<file path="config.mk">
export PLATFORM = ihp-sg13g2
export DESIGN_NAME = var_latency_adder
export DESIGN_NICKNAME = d
export VERILOG_FILES = /design/src/rtl/var_latency_adder.sv
export SDC_FILE = /design/constraint.sdc
export NUM_CORES = 1
export LEC_CHECK = 0
export BUFFER_PORTS_ARGS = -buffer_cell sg13g2_buf_2
export CORE_MARGIN = 30
export CORE_UTILIZATION = 35
export CTS_CLUSTER_DIAMETER = 100
export DETAILED_ROUTE_END_ITERATION = 8
export GPL_ROUTABILITY_DRIVEN = 0
export GPL_TIMING_DRIVEN = 0
export HOLD_SLACK_MARGIN = 0.06
export PLACE_DENSITY_LB_ADDON = 0.25
export SKIP_CTS_REPAIR_TIMING = 1
export SLEW_MARGIN = 10
export SYNTH_ARGS = -nofsm -noshare
export SYNTH_HDL_FRONTEND = slang
export SYNTH_SLANG_ARGS = --single-unit
</file>
<file path="constraint.sdc">
create_clock -name clk -period 2.1 [get_ports clk]
set_clock_uncertainty 0.2 [all_clocks]
set_input_delay 0.315 -clock clk [delete_from_list [all_inputs] [get_ports clk]]
set_output_delay 0.315 -clock clk [all_outputs]
set_load 0.1 [all_outputs]
</file>
<file path="src/rtl/var_latency_adder.sv">
// var_latency_adder: segmented adder whose carries settle one segment
// boundary per cycle. The result is released as soon as the segment
// carry vector stops changing, so latency follows the real carry chain.
// Operands arrive and results leave over valid/ready handshakes, and the
// result is held in registers until the consumer takes it.
module var_latency_adder #(
  parameter  int WIDTH = 32,
  parameter  int SEG_W = 8,
  localparam int SEGS  = WIDTH / SEG_W,
  localparam int LAT_W = $clog2(SEGS + 1)
) (
  input  logic             clk,
  input  logic             rst_n,
  input  logic             in_valid,
  output logic             in_ready,
  input  logic [WIDTH-1:0] a,
  input  logic [WIDTH-1:0] b,
  input  logic             cin,
  input  logic             force_worst,
  output logic             out_valid,
  input  logic             out_ready,
  output logic [WIDTH-1:0] sum,
  output logic             cout,
  output logic [LAT_W-1:0] lat
);

  // Refuse to build when the operand does not split into whole segments.
  if ((SEG_W < 1) || (WIDTH < SEG_W) || ((WIDTH % SEG_W) != 0)) begin : g_width_check
    $error("var_latency_adder: WIDTH must be a positive multiple of SEG_W");
  end

  typedef enum logic [1:0] {
    ST_IDLE = 2'd0,
    ST_EVAL = 2'd1,
    ST_HOLD = 2'd2
  } state_t;

  state_t           state_q;
  logic [WIDTH-1:0] a_q;
  logic [WIDTH-1:0] b_q;
  logic             force_q;
  logic [SEGS-1:0]  seg_cin_q;
  logic [SEGS-1:0]  seg_cin_d;
  logic [LAT_W-1:0] iter_q;
  logic [WIDTH-1:0] sum_q;
  logic             cout_q;
  logic [LAT_W-1:0] lat_q;
  logic             out_valid_q;

  logic [WIDTH-1:0] seg_sum_s;
  logic [SEGS-1:0]  seg_co_s;
  logic             stable_s;
  logic             finish_s;
  logic             in_ready_s;
  logic             accept_s;
  logic             release_s;

  // Each segment is an independent single-cycle ripple add fed by its
  // currently assumed carry-in.
  for (genvar j = 0; j < SEGS; j++) begin : g_seg
    assign {seg_co_s[j], seg_sum_s[j*SEG_W +: SEG_W]} =
        (SEG_W+1)'(a_q[j*SEG_W +: SEG_W]) +
        (SEG_W+1)'(b_q[j*SEG_W +: SEG_W]) +
        (SEG_W+1)'(seg_cin_q[j]);
  end

  // Next carry vector: boundary j+1 takes segment j's carry-out; the
  // external carry-in at boundary 0 never changes during evaluation.
  always_comb begin
    seg_cin_d = seg_cin_q;
    for (int j = 0; j < SEGS - 1; j++) begin
      seg_cin_d[j+1] = seg_co_s[j];
    end
    stable_s = (seg_cin_d == seg_cin_q);
    finish_s = (stable_s && !force_q) || (iter_q == LAT_W'(SEGS));
  end

  // Handshake qualifiers; in HOLD the input side follows the output side
  // so a new add can start on the very edge the old result is taken.
  always_comb begin
    in_ready_s = (state_q == ST_IDLE) || ((state_q == ST_HOLD) && out_ready);
    accept_s   = in_valid && in_ready_s;
    release_s  = (state_q == ST_HOLD) && out_valid_q && out_ready;
  end

  // Operand capture on every accepted handshake.
  always_ff @(posedge clk or negedge rst_n) begin
    if (!rst_n) begin
      a_q     <= '0;
      b_q     <= '0;
      force_q <= 1'b0;
    end else if (accept_s) begin
      a_q     <= a;
      b_q     <= b;
      force_q <= force_worst;
    end else begin
      a_q     <= a_q;
      b_q     <= b_q;
      force_q <= force_q;
    end
  end

  // Control FSM: carry iteration, completion detection and result holding.
  always_ff @(posedge clk or negedge rst_n) begin
    if (!rst_n) begin
      state_q     <= ST_IDLE;
      seg_cin_q   <= '0;
      iter_q      <= '0;
      sum_q       <= '0;
      cout_q      <= 1'b0;
      lat_q       <= '0;
      out_valid_q <= 1'b0;
    end else begin
      case (state_q)
        ST_IDLE: begin
          if (accept_s) begin
            seg_cin_q <= SEGS'(cin);
            iter_q    <= LAT_W'(1);
            state_q   <= ST_EVAL;
          end else begin
            state_q   <= ST_IDLE;
          end
        end
        ST_EVAL: begin
          if (finish_s) begin
            sum_q       <= seg_sum_s;
            cout_q      <= seg_co_s[SEGS-1];
            lat_q       <= iter_q;
            out_valid_q <= 1'b1;
            state_q     <= ST_HOLD;
          end else begin
            seg_cin_q   <= seg_cin_d;
            iter_q      <= iter_q + LAT_W'(1);
            state_q     <= ST_EVAL;
          end
        end
        ST_HOLD: begin
          if (release_s) begin
            out_valid_q <= 1'b0;
            if (in_valid) begin
              seg_cin_q <= SEGS'(cin);
              iter_q    <= LAT_W'(1);
              state_q   <= ST_EVAL;
            end else begin
              state_q   <= ST_IDLE;
            end
          end else begin
            state_q <= ST_HOLD;
          end
        end
        default: begin
          out_valid_q <= 1'b0;
          state_q     <= ST_IDLE;
        end
      endcase
    end
  end

  assign in_ready  = in_ready_s;
  assign out_valid = out_valid_q;
  assign sum       = sum_q;
  assign cout      = cout_q;
  assign lat       = lat_q;

endmodule

</file>
; Yosys cells after proc, flatten, opt, wreduce, memory -nomap -nowiden
; Index checks and enable logic that the tools add are counted.
[op_classes]
add_sub_neg = 9
n_eq_ne = 9
n_mux = 18
bitwise_logic = 2
reduce_logical = 15
[ops]
columns = operator, count
row1 = adder 8 x 8 -> 9 bit, 4
row2 = adder 9 x 1 -> 9 bit, 4
row3 = two-way mux 4 bit, 4
row4 = two-way mux 3 bit, 4
row5 = case mux 4 bit (3 select lines), 1
row6 = inequality test 2 bit (second input constant), 5
row7 = AND reduction 5 bit, 2
row8 = case mux 3 bit (3 select lines), 1
row9 = case mux 2 bit (3 select lines), 1
row10 = logical AND 1 bit, 5
row11 = two-way mux 1 bit, 4
row12 = two-way mux 2 bit, 2
row13 = adder 3 x 1 -> 3 bit (second input constant), 1
row14 = equality test 3 bit, 1
row15 = equality test 3 bit (second input constant), 1
row16 = case mux 1 bit (3 select lines), 1
row17 = AND reduction 3 bit, 1
row18 = nonzero test 3 bit, 1
row19 = equality test 2 x 1 -> 1 bit (second input constant), 1
row20 = equality test 2 bit (second input constant), 1
row21 = logical NOT 2 bit, 1
row22 = logical OR 1 bit, 2
row23 = NOT 1 bit, 2
row24 = AND reduction 2 bit, 1
row25 = 2 further kinds, 2
[totals]
register_bits = 111
out_inout_bits = 38
elab_cells = 64

; Longest topological paths before layout
; Gate-level depths: netlist of run 1.
[logic_depth]
word_depth = 7
ltp_mapped = 13
ltp_nobuf = 9

; Worst setup path before layout of run 1
; Ideal clock, no wire load.
[synth_timing]
path_kind = input to register
startpoint = input port out_ready
endpoint = register b_q[0]
arrival_ns = 1.764
required_time_ns = 1.777
slack_ns = 0.013
cell_stages = 6
path_buffers = 2
cell_sequence = inv_1 -> a21oi_1 -> and2_1 -> buf_1 -> buf_1 -> mux2_2
[synth_between]
elab_chain_len = 3
[synth_lines]
columns = element, line_no
row1 = from (decl), 21  ; input logic out_ready,
row2 = logical AND 1 bit, 81  ; in_ready_s = (state_q == ST_IDLE) || ((state_q == ST_HOLD) && out_ready);
row3 = logical OR 1 bit, 81
row4 = named net in_ready, 15  ; output logic in_ready,
row5 = logical AND 1 bit, 82  ; accept_s = in_valid && in_ready_s;
row6 = to (signal assigned), 98  ; b_q <= b_q;
row7 = to (decl), 40  ; logic [WIDTH-1:0] b_q;
; The timed path passes the listed nets, and every way through them passes these cells.
; A chain may end at the register's enable or synchronous reset.

; Final worst setup path of run 1
[layout_timing]
startpoint = register seg_cin_q[0]
endpoint = register lat_q[0] (netlist: lat[0])
[layout_between]
elab_chain_len = 5
[layout_lines]
columns = element, line_no
row1 = from (decl), 42  ; logic [SEGS-1:0] seg_cin_q;
row2 = from (signal assigned), 117  ; seg_cin_q <= SEGS'(cin);
row3 = from (signal assigned), 132  ; seg_cin_q <= seg_cin_d;
row4 = from (signal assigned), 141  ; seg_cin_q <= SEGS'(cin);
row5 = adder 9 x 1 -> 9 bit, 63  ; (SEG_W+1)'(b_q[j*SEG_W +: SEG_W]) +
row6 = equality test 3 bit, 74  ; stable_s = (seg_cin_d == seg_cin_q);
row7 = logical AND 1 bit, 75  ; finish_s = (stable_s && !force_q) || (iter_q == LAT_W'(SEGS));
row8 = logical OR 1 bit, 75
row9 = AND reduction 2 bit (no line), --
row10 = to (signal assigned), 128  ; lat_q <= iter_q;
row11 = to (decl), 47  ; logic [LAT_W-1:0] lat_q;
; No other way between the ends.

==> results of run 1 <==
area by class of cell:
cell class | instances | share of cell area (%)
Sequential cell | 111 | 38.9
Multi-Input combinational cell | 359 | 32.9
Timing Repair Buffer | 235 | 19.6
Clock buffer | 17 | 5.36
Buffer | 31 | 2.77
Inverter | 11 | 0.428
Clock inverter | 1 | 0.0390
power breakdown:
group / switching (mW) / internal, mW
Sequential: 0.531 / 4.35
Clock: 0.606 / 1.14
Combinational: 3.19 / 2.83
Total: 4.33 / 8.33
registers in the layout (all words and copies together) (netlist names):
signal	cells
sum	32
iter_q	3
a_q	32
out_valid	1
lat	3
force_q	1
cout	1
state_q	2
b_q	32
seg_cin_q	4
layer usage:
metal	part of all wire (%)	wire [um]	vias to the layer above	GRT usage (%)
Metal3	44	9950	47	8.82
Metal2	55	12500	1982	13.2
Metal1	-	-	2358	-
Metal4	1.7	381	0	0
Metal5	0	0	-	0
cell usage after synthesis, drive strengths merged:
cell	instances	area, um^2
a21o	18	229
a21oi	21	201
a221oi	6	87.1
a22oi	4	43.4
and2	6	54.4
and3	4	50.8
buf	33	408
dfrbpq	111	5440
inv	11	59.9
mux2	100	1830
nand2	33	240
nand2b	10	90.7
nand3	5	45.4
nand3b	2	25.4
nand4	2	21.8
nor2	27	196
nor2b	5	45.4
nor3	7	63.5
nor4	1	10.9
o21ai	34	308
or2	5	47.2
or3	5	68.9
xnor2	48	697
xor2	16	232
through the flow:
step                power (mW)  instance area (um^2)  utilization (%)  setup slack, ns  hold WS (ns)
floorplan                 9.29                 10500                -           0.0126         0.100
global placement          10.3                 11500             39.0           -0.172        0.0951
detailed placement        10.5                 11700             39.7           -0.879         0.101
CTS                       12.3                 12400             42.3           -0.888       -0.0584
global route              13.3                 14000             47.5           -0.357         0.123
finish                    12.7                 14000             47.5           -0.209         0.111
how the worst min path moves through the flow:
stage	slack (ns)	cells after the start	endpoint	from
finish	0.11	2	out_valid	out_valid
global route	0.12	1	sum[10]	sum[10]
CTS	-0.06	3	b_q[20]	b[20]
detailed placement	0.10	2	out_valid	out_valid
global placement	0.1	2	out_valid	out_valid
floorplan	0.10	2	a_q[30]	a_q[30]
kinds of logic (layout without fill, tap and decap cells):
logic type                after synthesis  after routing  synth area share (%)
AOI/OAI and AO/OA                      83             83                  8.28
xor gates and xnor gates               64             64                  8.85
buffers and inverters                  44            295                  4.46
DFF                                   111            111                  51.8
muxes                                 100            100                  17.4
and+or+nand+nor                       112            112                  9.15
critical path, cell delays in order, from the launching register on:
cell             delay [ns]
sg13g2_dfrbpq_2        0.19
sg13g2_o21ai_1         0.13
sg13g2_a21oi_2         0.09
sg13g2_or2_1           0.12
sg13g2_buf_4           0.08
sg13g2_a221oi_1        0.14
sg13g2_buf_2           0.13
sg13g2_o21ai_1         0.06
sg13g2_a221oi_1        0.21
sg13g2_or3_2           0.16
sg13g2_a21o_1          0.13
sg13g2_buf_8           0.08
sg13g2_buf_16          0.06
sg13g2_buf_16          0.07
sg13g2_buf_1           0.13
sg13g2_mux2_2          0.20
==> run summary, run 1 <==
The flow ran to the end, but the final reports show violations. The checks that failed: fanout limit, setup timing. The ratio of cells with drive above 1 in the final layout works out to 21.4%. The first detailed-routing pass took 4 iterations. The data required time of the critical path is 2.08 ns. Of the available clock period, the critical path in the final layout requires 110%. The tool flagged a number of max-cap violations equal to 0. The minimum clock period works out to 2.31 ns.

The count of synthesis-stage warnings from yosys was 1. The cell area that synthesis handed to floorplanning was 10500 um^2. Number of max-fanout violations in the final report: 1.

Final hold violation count: 0. The core area was 29400 um^2; the remaining global-route overflow was 0. The first routing iteration left 193 violations.

The repair_antennas step left the layout with diodes totalling 0. The residual DRC count was 0. The HPWL after detailed placement is 17600 um.

The die is 233 um wide. The net count of the mapped netlist is 584. The logs give 0 for the initial antenna violation count and 765 for the filler-free cell count of the finished design. The maximum clock path buffer count came out at 2.

The endpoint type of the worst setup path is a register. In this run the critical register-to-register path is launched from seg_cin_q[0]. Average footprint of a synthesized cell: 20.4 um^2. The tools report the type of element launching the critical path as a register.

The tools report the reg-to-reg setup timing slack as -0.21 ns. The worst setup margin was -0.209 ns; the routed length per instance was 29.8 um. The worst register-to-register path has a depth of 15. The worst max-slew margin expressed relative to the limit was 84.9%; the count of nets left with antenna violations after detail routing was 0. The logs give 4316 for the number of global-route vias before repair and 22800 um for the aggregate routed wire length. The signed area change from the synthesized netlist to the final layout is 33.2%, and the site row count is 45. In this run, placement finished with an instance count of 651. Across the VDD grid, the largest voltage drop is 7.64 mV. The first global-routing pass estimated 32100 um of wire. The final-report setup violation count was 38. TritonCTS built the clock tree. Commonest non-fill, non-tap cell in the layout: sg13g2_buf_2. The min-delay analysis places its worst path in the category reg -> reg. The critical path data arrival time was 2.29 ns; the number of buffers inserted during clock tree synthesis was 17. The endpoint identified for the worst register-to-register timing path is lat[0]. The logs give 4 for the deepest level of the CTS H-tree and 5440 um^2 for the total area of sequential cells. The tools report the total number of nets in the final design as 836. In this run the tool buffered the top-level ports with 107 buffer cells. Clock-pin slew was measured on the worst setup and hold paths at 0.03 ns. The power per cell area came out at 906 nW/um^2. The multi-input combinational cells in the finished layout cover a total of 4600 um^2. For this design, the sink count on the clock tree is 111. The tree is rooted in a sg13g2_buf_8.

Of all nets on the critical path, the largest fanout is 5. Based on the critical path, the design can be clocked at up to 433 MHz. The via density per instance is 5.73. The tools report the portion of the post-synthesis area used by sequential elements as 51.8%.

The run gives -6.16 ns as the post-route setup TNS. The die area is 54400 um^2, and the transition time of the tightest slew-check pin is 0.380 ns. The number of pins exceeding their max-slew limit in the final report is 0, and the number of distinct library cells after synthesis is 32.

The total global routing track utilization is 5.39%. In this run the count of I/O pins placed on the die edge is 108. The later pin in the worst-skew pair is clocked with a latency of 0.30 ns. Entering global routing, the biggest net connects 17 pins.

The flow inserted 0 tap cells. The number of flip-flops and latches in the synthesized netlist was 111. The setup path with the least slack is of type reg -> reg.

The tools report the starting density of the core as 35.7%. After filler insertion, the fill cell instance count of the layout stands at 1675. The number of vias in the routed layout is 4387.

Setup repair after global routing could not meet its margin everywhere. In this run the worst setup path begins at seg_cin_q[0]. The top cell types in the final layout, fill and taps aside, are sg13g2_buf_2, sg13g2_dfrbpq_1, sg13g2_mux2_1. The run gives 1080 nW as the leakage component of the power. The tools report the end of the critical path as lat[0].

The cell count after synthesis came out at 514. Floorplan die height: 233 um.
No activity file was read; power rests on OpenSTA's default activity.
==> run 2: changes to the inputs <==
--- a/config.mk
+++ b/config.mk
@@ -13,7 +13,7 @@
 export GPL_ROUTABILITY_DRIVEN = 0
 export GPL_TIMING_DRIVEN = 0
 export HOLD_SLACK_MARGIN = 0.06
-export PLACE_DENSITY_LB_ADDON = 0.25
+export PLACE_DENSITY_LB_ADDON = 0.08
 export SKIP_CTS_REPAIR_TIMING = 1
 export SLEW_MARGIN = 10
 export SYNTH_ARGS = -nofsm -noshare
==> run summary, run 2 (synthesis gave the netlist of run 1 again) <==
In this run the clock root is driven by a sg13g2_buf_8. For the leakage component of the power, the log shows 1080 nW. Via density per instance: 5.69. The checks that failed: fanout limit, setup timing. Core area: 29400 um^2.

The first detailed-routing pass took 4 iterations. STA classifies the critical path startpoint as a register. The run gives 17 as the maximum number of pins on one net before global-route repair. The final hold violation count is 0. Summing all placed instances gives a cell area of 11700 um^2. The total area of sequential cells was 5440 um^2.

The residual DRC count is 0, and the number of buffers inserted during clock tree synthesis is 17. The endpoint type of the worst setup path was a register. The cell family contributing the most delay on the critical path was compound AO/OA/AOI/OAI gates. Data arrives at the worst endpoint at 2.32 ns.

The highest ir drop seen on vdd is 6.97 mV. For the worst-skew pair, the clock arrives at the later sink with an insertion delay of 0.30 ns. Kind of critical path: reg -> reg. Clock-pin slew was measured on the worst setup and hold paths at 0.03 ns. The most frequent cell on the critical path was sg13g2_buf_16. In this run the tool buffered the top-level ports with 107 buffer cells. The flow ran to the end, but the final reports show violations. Final-report setup violation count: 41. The area occupied by multi-input gates came out at 4600 um^2.

The first global-routing pass estimated 32800 um of wire. The ratio of cells with drive above 1 in the final layout was 21.3%; the number of buffer and inverter stages on the critical path was 6. For this design the top-level I/O count stands at 108.

For the maximum clock frequency, the log shows 427 MHz. Once the floorplan was initialized, standard cells occupied 35.7% of the core. After floorplanning, the core was divided into 45 placement rows.

The finished layout holds 761 standard cells, fillers aside. The path type of the worst min-delay path is reg -> reg. The design received a total of 0 well taps at floorplan. The logs give 832 for the total number of nets in the final design and 2 for the maximum clock path buffer count. The worst pin sits at a relative slew slack of 83.0%. The first routing iteration left 150 violations.

Traced cell by cell, the critical path runs through buf_8, o21ai_1, a21o_1, a221oi_1, a21oi_2, a21o_1, mux2_1, or3_2, a21o_1, buf_8, buf_16, buf_16, buf_16, buf_16, mux2_1. The die covers 54400 um^2. The floorplan die height was 233 um; the count of nets left with antenna violations after detail routing was 0.

At the pin with the least slew margin, the transition time is 0.427 ns. The power per cell area was 903 nW/um^2. The final critical path takes up 112% of the cycle. The number of global-route vias before repair was 4485. The post-placement cell count was 651; the final instance area was 14000 um^2.

Of all nets on the critical path, the largest fanout is 8. The minimum clock period is 2.34 ns. On the worst path, the slowest cell contributes a delay of 0.19 ns. The slowest stage of the critical path belongs to the cell sg13g2_mux2_1. Routed length per instance: 29.7 um. The deepest level of the CTS H-tree is 4, and the signed area change from the synthesized netlist to the final layout is 32.9%.

For the initial antenna violation count, the log shows 0. For this run, the total global-route usage over all layers was measured as 5.47%. Aggregate routed wire length: 22600 um. The tree built by TritonCTS fans out to 111 sinks. The number of max-fanout violations in the final report is 1, and the number of pins exceeding their max-slew limit in the final report is 0. STA puts the critical path data required time at 2.08 ns. The antenna diode count is 0, and the total half-perimeter wirelength after legalization and detailed placement is 17600 um. In the layout the commonest cells are sg13g2_buf_2, sg13g2_dfrbpq_1, sg13g2_mux2_1.

Setup repair after global routing could not meet its margin everywhere. TritonCTS built the clock tree. Commonest non-fill, non-tap cell in the layout: sg13g2_buf_2. The number of filler cells placed in the layout is 1693.

The tool flagged a number of max-cap violations equal to 0. The run gives 0 as the remaining global-route overflow. For the worst setup margin, the log shows -0.242 ns. The die is 233 um wide. The number of vias in the routed layout is 4330.
-- run 2: cell types whose count changed in the layout (fill, tap and decap cells not counted), sizes merged --
| cell | before | now |
|---|---|---|
| buf | 216 | 212 |
-- run 2: power breakdown --
group	switching, mW	internal (mW)
clock	0.599	1.14
combinational	3.18	2.80
sequential	0.525	4.35
total	4.30	8.30
-- run 2: final timing paths --
kind	from	endpoint	slack [ns]	cells past startpoint
min in group asynchronous	rst_n	sum[8]	0.33	3
min reg2reg	sum[24]	sum[24]	0.11	1
min	sum[24]	sum[24]	0.11	1
max	seg_cin_q[1]	sum[14]	-0.24	15
max in group asynchronous	rst_n	a_q[12]	0.79	5
max reg2reg	seg_cin_q[1]	sum[14]	-0.24	15
-- run 2: per-layer routing --
layer   routed length (um)  track usage, %  up-vias  part of all wire, %
Metal1                   -               -     2346                    -
Metal2               12100            12.7     1960                   53
Metal3               10400            9.47       24                   46
Metal4                  95               0        0                 0.42
Metal5                   0               0        -                    0
-- run 2: through the flow --
stage | utilization, % | total power, mW | hold WS (ns) | setup WS, ns | TNS, ns
2_1_floorplan | - | 9.29 | 0.100 | 0.0126 | 0
3_3_place_gp | 39.0 | 10.4 | 0.0951 | -0.154 | -14.81
3_5_place_dp | 39.7 | 10.5 | 0.102 | -0.861 | -21.25
4_1_cts | 42.3 | 12.3 | -0.0523 | -0.882 | -22.05
5_1_grt | 47.5 | 13.3 | 0.128 | -0.407 | -14.10
6_report | 47.5 | 12.6 | 0.114 | -0.242 | -7.59
-- run 2: final cells by class --
class,count,share of cell area (%)
plain buffers,32,2.94
clock buffers,17,5.37
clock inverters,1,0.0390
inverters,11,0.429
multi-input cells,359,33.0
flip-flops and latches,111,39.0
repair buffers,230,19.3
==> run 3: changes to the inputs <==
--- a/config.mk
+++ b/config.mk
@@ -11,10 +11,8 @@
 export CTS_CLUSTER_DIAMETER = 100
 export DETAILED_ROUTE_END_ITERATION = 8
 export GPL_ROUTABILITY_DRIVEN = 0
-export GPL_TIMING_DRIVEN = 0
 export HOLD_SLACK_MARGIN = 0.06
 export PLACE_DENSITY_LB_ADDON = 0.08
-export SKIP_CTS_REPAIR_TIMING = 1
 export SLEW_MARGIN = 10
 export SYNTH_ARGS = -nofsm -noshare
 export SYNTH_HDL_FRONTEND = slang
==> run summary, run 3 (synthesis gave the netlist of run 1 again) <==
The timing startpoint of the critical path was a_q[10]. The number of clock buffers added by TritonCTS is 17. The initialized floorplan defines 45 standard-cell rows. In this run the remaining antenna-violating nets after routing total 0.

End of the critical path: sum[8]. Together, buffers and inverters on the worst path number 2. The register clock-pin slew on the reported worst setup and hold paths was 0.03 ns; the number of pins exceeding their max-slew limit in the final report was 0. The endpoint identified for the worst register-to-register timing path is sum[8]. The checks that failed: fanout limit. For this run, the slowest stage of the critical path takes 0.22 ns. The number of max-fanout violations in the final report is 1.

In this run the number of cells on the critical path is 11. The initial antenna violation count was 0; the final standard cell utilization of the core was 46.4%. The well-tap cell count is 0.

After the flow finishes, the layout carries non-filler instances totaling 746. The final hold violation count came out at 0. The depth of the worst register-to-register path is 11. Cells with a size suffix above 1 make up 21.7% of the layout.

The most numerous cell type found on the critical path is sg13g2_mux2_1. After the last flow step, the layout net total stands at 817. Starting density of the core: 35.7%. The tree built by TritonCTS fans out to 111 sinks. Relative to the synthesized area, the layout overhead comes to 29.8%. The post-place instance area is 11600 um^2, and the total global routing track utilization is 5.36%.

Wire segments on Metal4 add up to 149 um in the final route. Measured against its own limit, the worst slew margin works out to 89.6%. After global routing the overflow that remains totals 0. The logs give 29400 um^2 for the core area and 9770 um for the Metal3 layer wire length in the routed design.

Dividing the detail-routed wire length by the instance count gives 28.9 um. Data arrives at the worst endpoint at 2.02 ns. TritonCTS built the clock tree. The critical path goes through or2_1, o21ai_1, a221oi_1, a21oi_2, a21o_1, mux2_1, or3_2, a21o_2, buf_8, buf_2, mux2_1. For this block, wires on Metal2 add up to 11600 um. The min-delay analysis places its worst path in the category in -> async. For this block, the initial DRC count from the detailed router was 163. The number of global-route vias before repair is 4603. Setup repair after global routing could not meet its margin everywhere. Total of buffers placed on input and output ports: 107. The worst setup path is launched from a register.

For this run, the top clock speed supported by timing is 493 MHz. Measured along the y axis, the die boundary spans 233 um. The routed layout has 4180 vias.

Root cell of the clock tree: sg13g2_buf_8. The finished cells cover 13600 um^2. X dimension of the die: 233 um. The antenna diode count is 0, and the final-report setup violation count is 0.

Leaving out fill and tap cells, the most frequent cells in the layout are sg13g2_buf_2, sg13g2_dfrbpq_1, sg13g2_mux2_1. The tools report the deepest level of the CTS H-tree as 4. The run finished, with violations left.

The design draws 12.2 mW. For the highest ir drop seen on vdd, the log shows 7.70 mV. The startpoint identified for the worst register-to-register timing path is a_q[10]. For this design the static power due to leakage is 1090 nW. The library cell contributing the largest single delay on the critical path was sg13g2_dfrbpq_1.

The clock insertion delay at the later pin of the skew report came out at 0.31 ns. The tools report the aggregate routed wire length as 21500 um. The maximum clock path buffer count came out at 2.

Grouping stages by cell kind, the critical path spends the most delay in compound AO/OA/AOI/OAI gates. Power spread over the standard cell area amounts to 898 nW/um^2. The run gives 0 as the count of max-cap constraint violations.

The detailed router used layers up to and including Metal4. The die covers 54400 um^2. After layout, the worst path uses 96.6% of the clock period.

Of all nets on the critical path, the largest fanout is 6. The setup check on the worst reg-to-reg path leaves a slack of 0.07 ns. The maximum number of pins on one net before global-route repair is 17, and the via density per instance is 5.60. STA classifies the critical path endpoint as a register. Once placement completed, the tool counted placed cells totaling 651.

Data required time of the critical path: 2.09 ns. The wire length of the first global-routing pass is 32500 um, and the transition time of the tightest slew-check pin is 0.261 ns. The minimum clock period is 2.03 ns. 108 I/O pins were placed. For this run, design rule violations remaining after detail routing come to 0. The critical path is of the reg -> reg type. The number of optimization iterations in the first detailed-route pass was 4; the total half-perimeter wirelength after legalization and detailed placement was 16600 um. The library cell used most frequently in the layout, excluding fill and tap cells, is sg13g2_buf_2.
[run 3: layer usage]
| layer | global-route usage [%] | vias up |
|---|---|---|
| Metal5 | 0 | - |
| Metal4 | 0.0560 | 0 |
| Metal3 | 8.97 | 26 |
| Metal2 | 12.8 | 1831 |
| Metal1 | - | 2323 |
[run 3: worst min-delay path by stage]
stage                      to       from  slack [ns]  cells past startpoint
floorplan             a_q[30]    a_q[30]        0.10                      2
global placement    out_valid  out_valid        0.09                      2
detailed placement  out_valid  out_valid        0.10                      2
CTS                   sum[27]      rst_n        0.09                      1
global route          sum[27]      rst_n        0.08                      1
finish                sum[27]      rst_n        0.09                      1
[run 3: final cells by class]
type | count | area, um^2
fill | 1704 | 15800
sequential | 111 | 5440
multi-input combinational | 359 | 4600
timing repair buffer | 247 | 2780
clock buffer | 17 | 749
inverter | 11 | 59.9
clock inverter | 1 | 5.44
[run 3: power breakdown]
part | switching [mW] | internal (mW)
combinational | 2.94 | 2.55
sequential | 0.649 | 4.35
clock | 0.604 | 1.14
[run 3: what timing repair did]
action | CTS | global route
gates resized for setup | 3 | 12
hold buffers | 67 | 0
endpoints found under the setup margin | 26 | 38
endpoints found under the hold margin | 68 | 0
pin swaps | 3 | 3
setup buffers | 1 | 9
[run 3: worst reg2reg max path, stage delays in order, from the launching register on]
cell,delay (ns)
sg13g2_dfrbpq_1,0.22
sg13g2_or2_1,0.13
sg13g2_o21ai_1,0.12
sg13g2_a221oi_1,0.12
sg13g2_a21oi_2,0.09
sg13g2_a21o_1,0.16
sg13g2_mux2_1,0.19
sg13g2_or3_2,0.19
sg13g2_a21o_2,0.17
sg13g2_buf_8,0.10
sg13g2_buf_2,0.10
sg13g2_mux2_1,0.13
[run 3: through the flow]
step	setup WS [ns]	hold WS, ns	TNS (ns)
after floorplan	0.0126	0.100	0
after detailed placement	-0.0803	0.102	-0.994
after CTS	0.000115	0.0896	0
after global placement	-0.0110	0.0923	-0.0415
final	0.0709	0.0944	0
after global routing	-0.0815	0.0782	-2.08
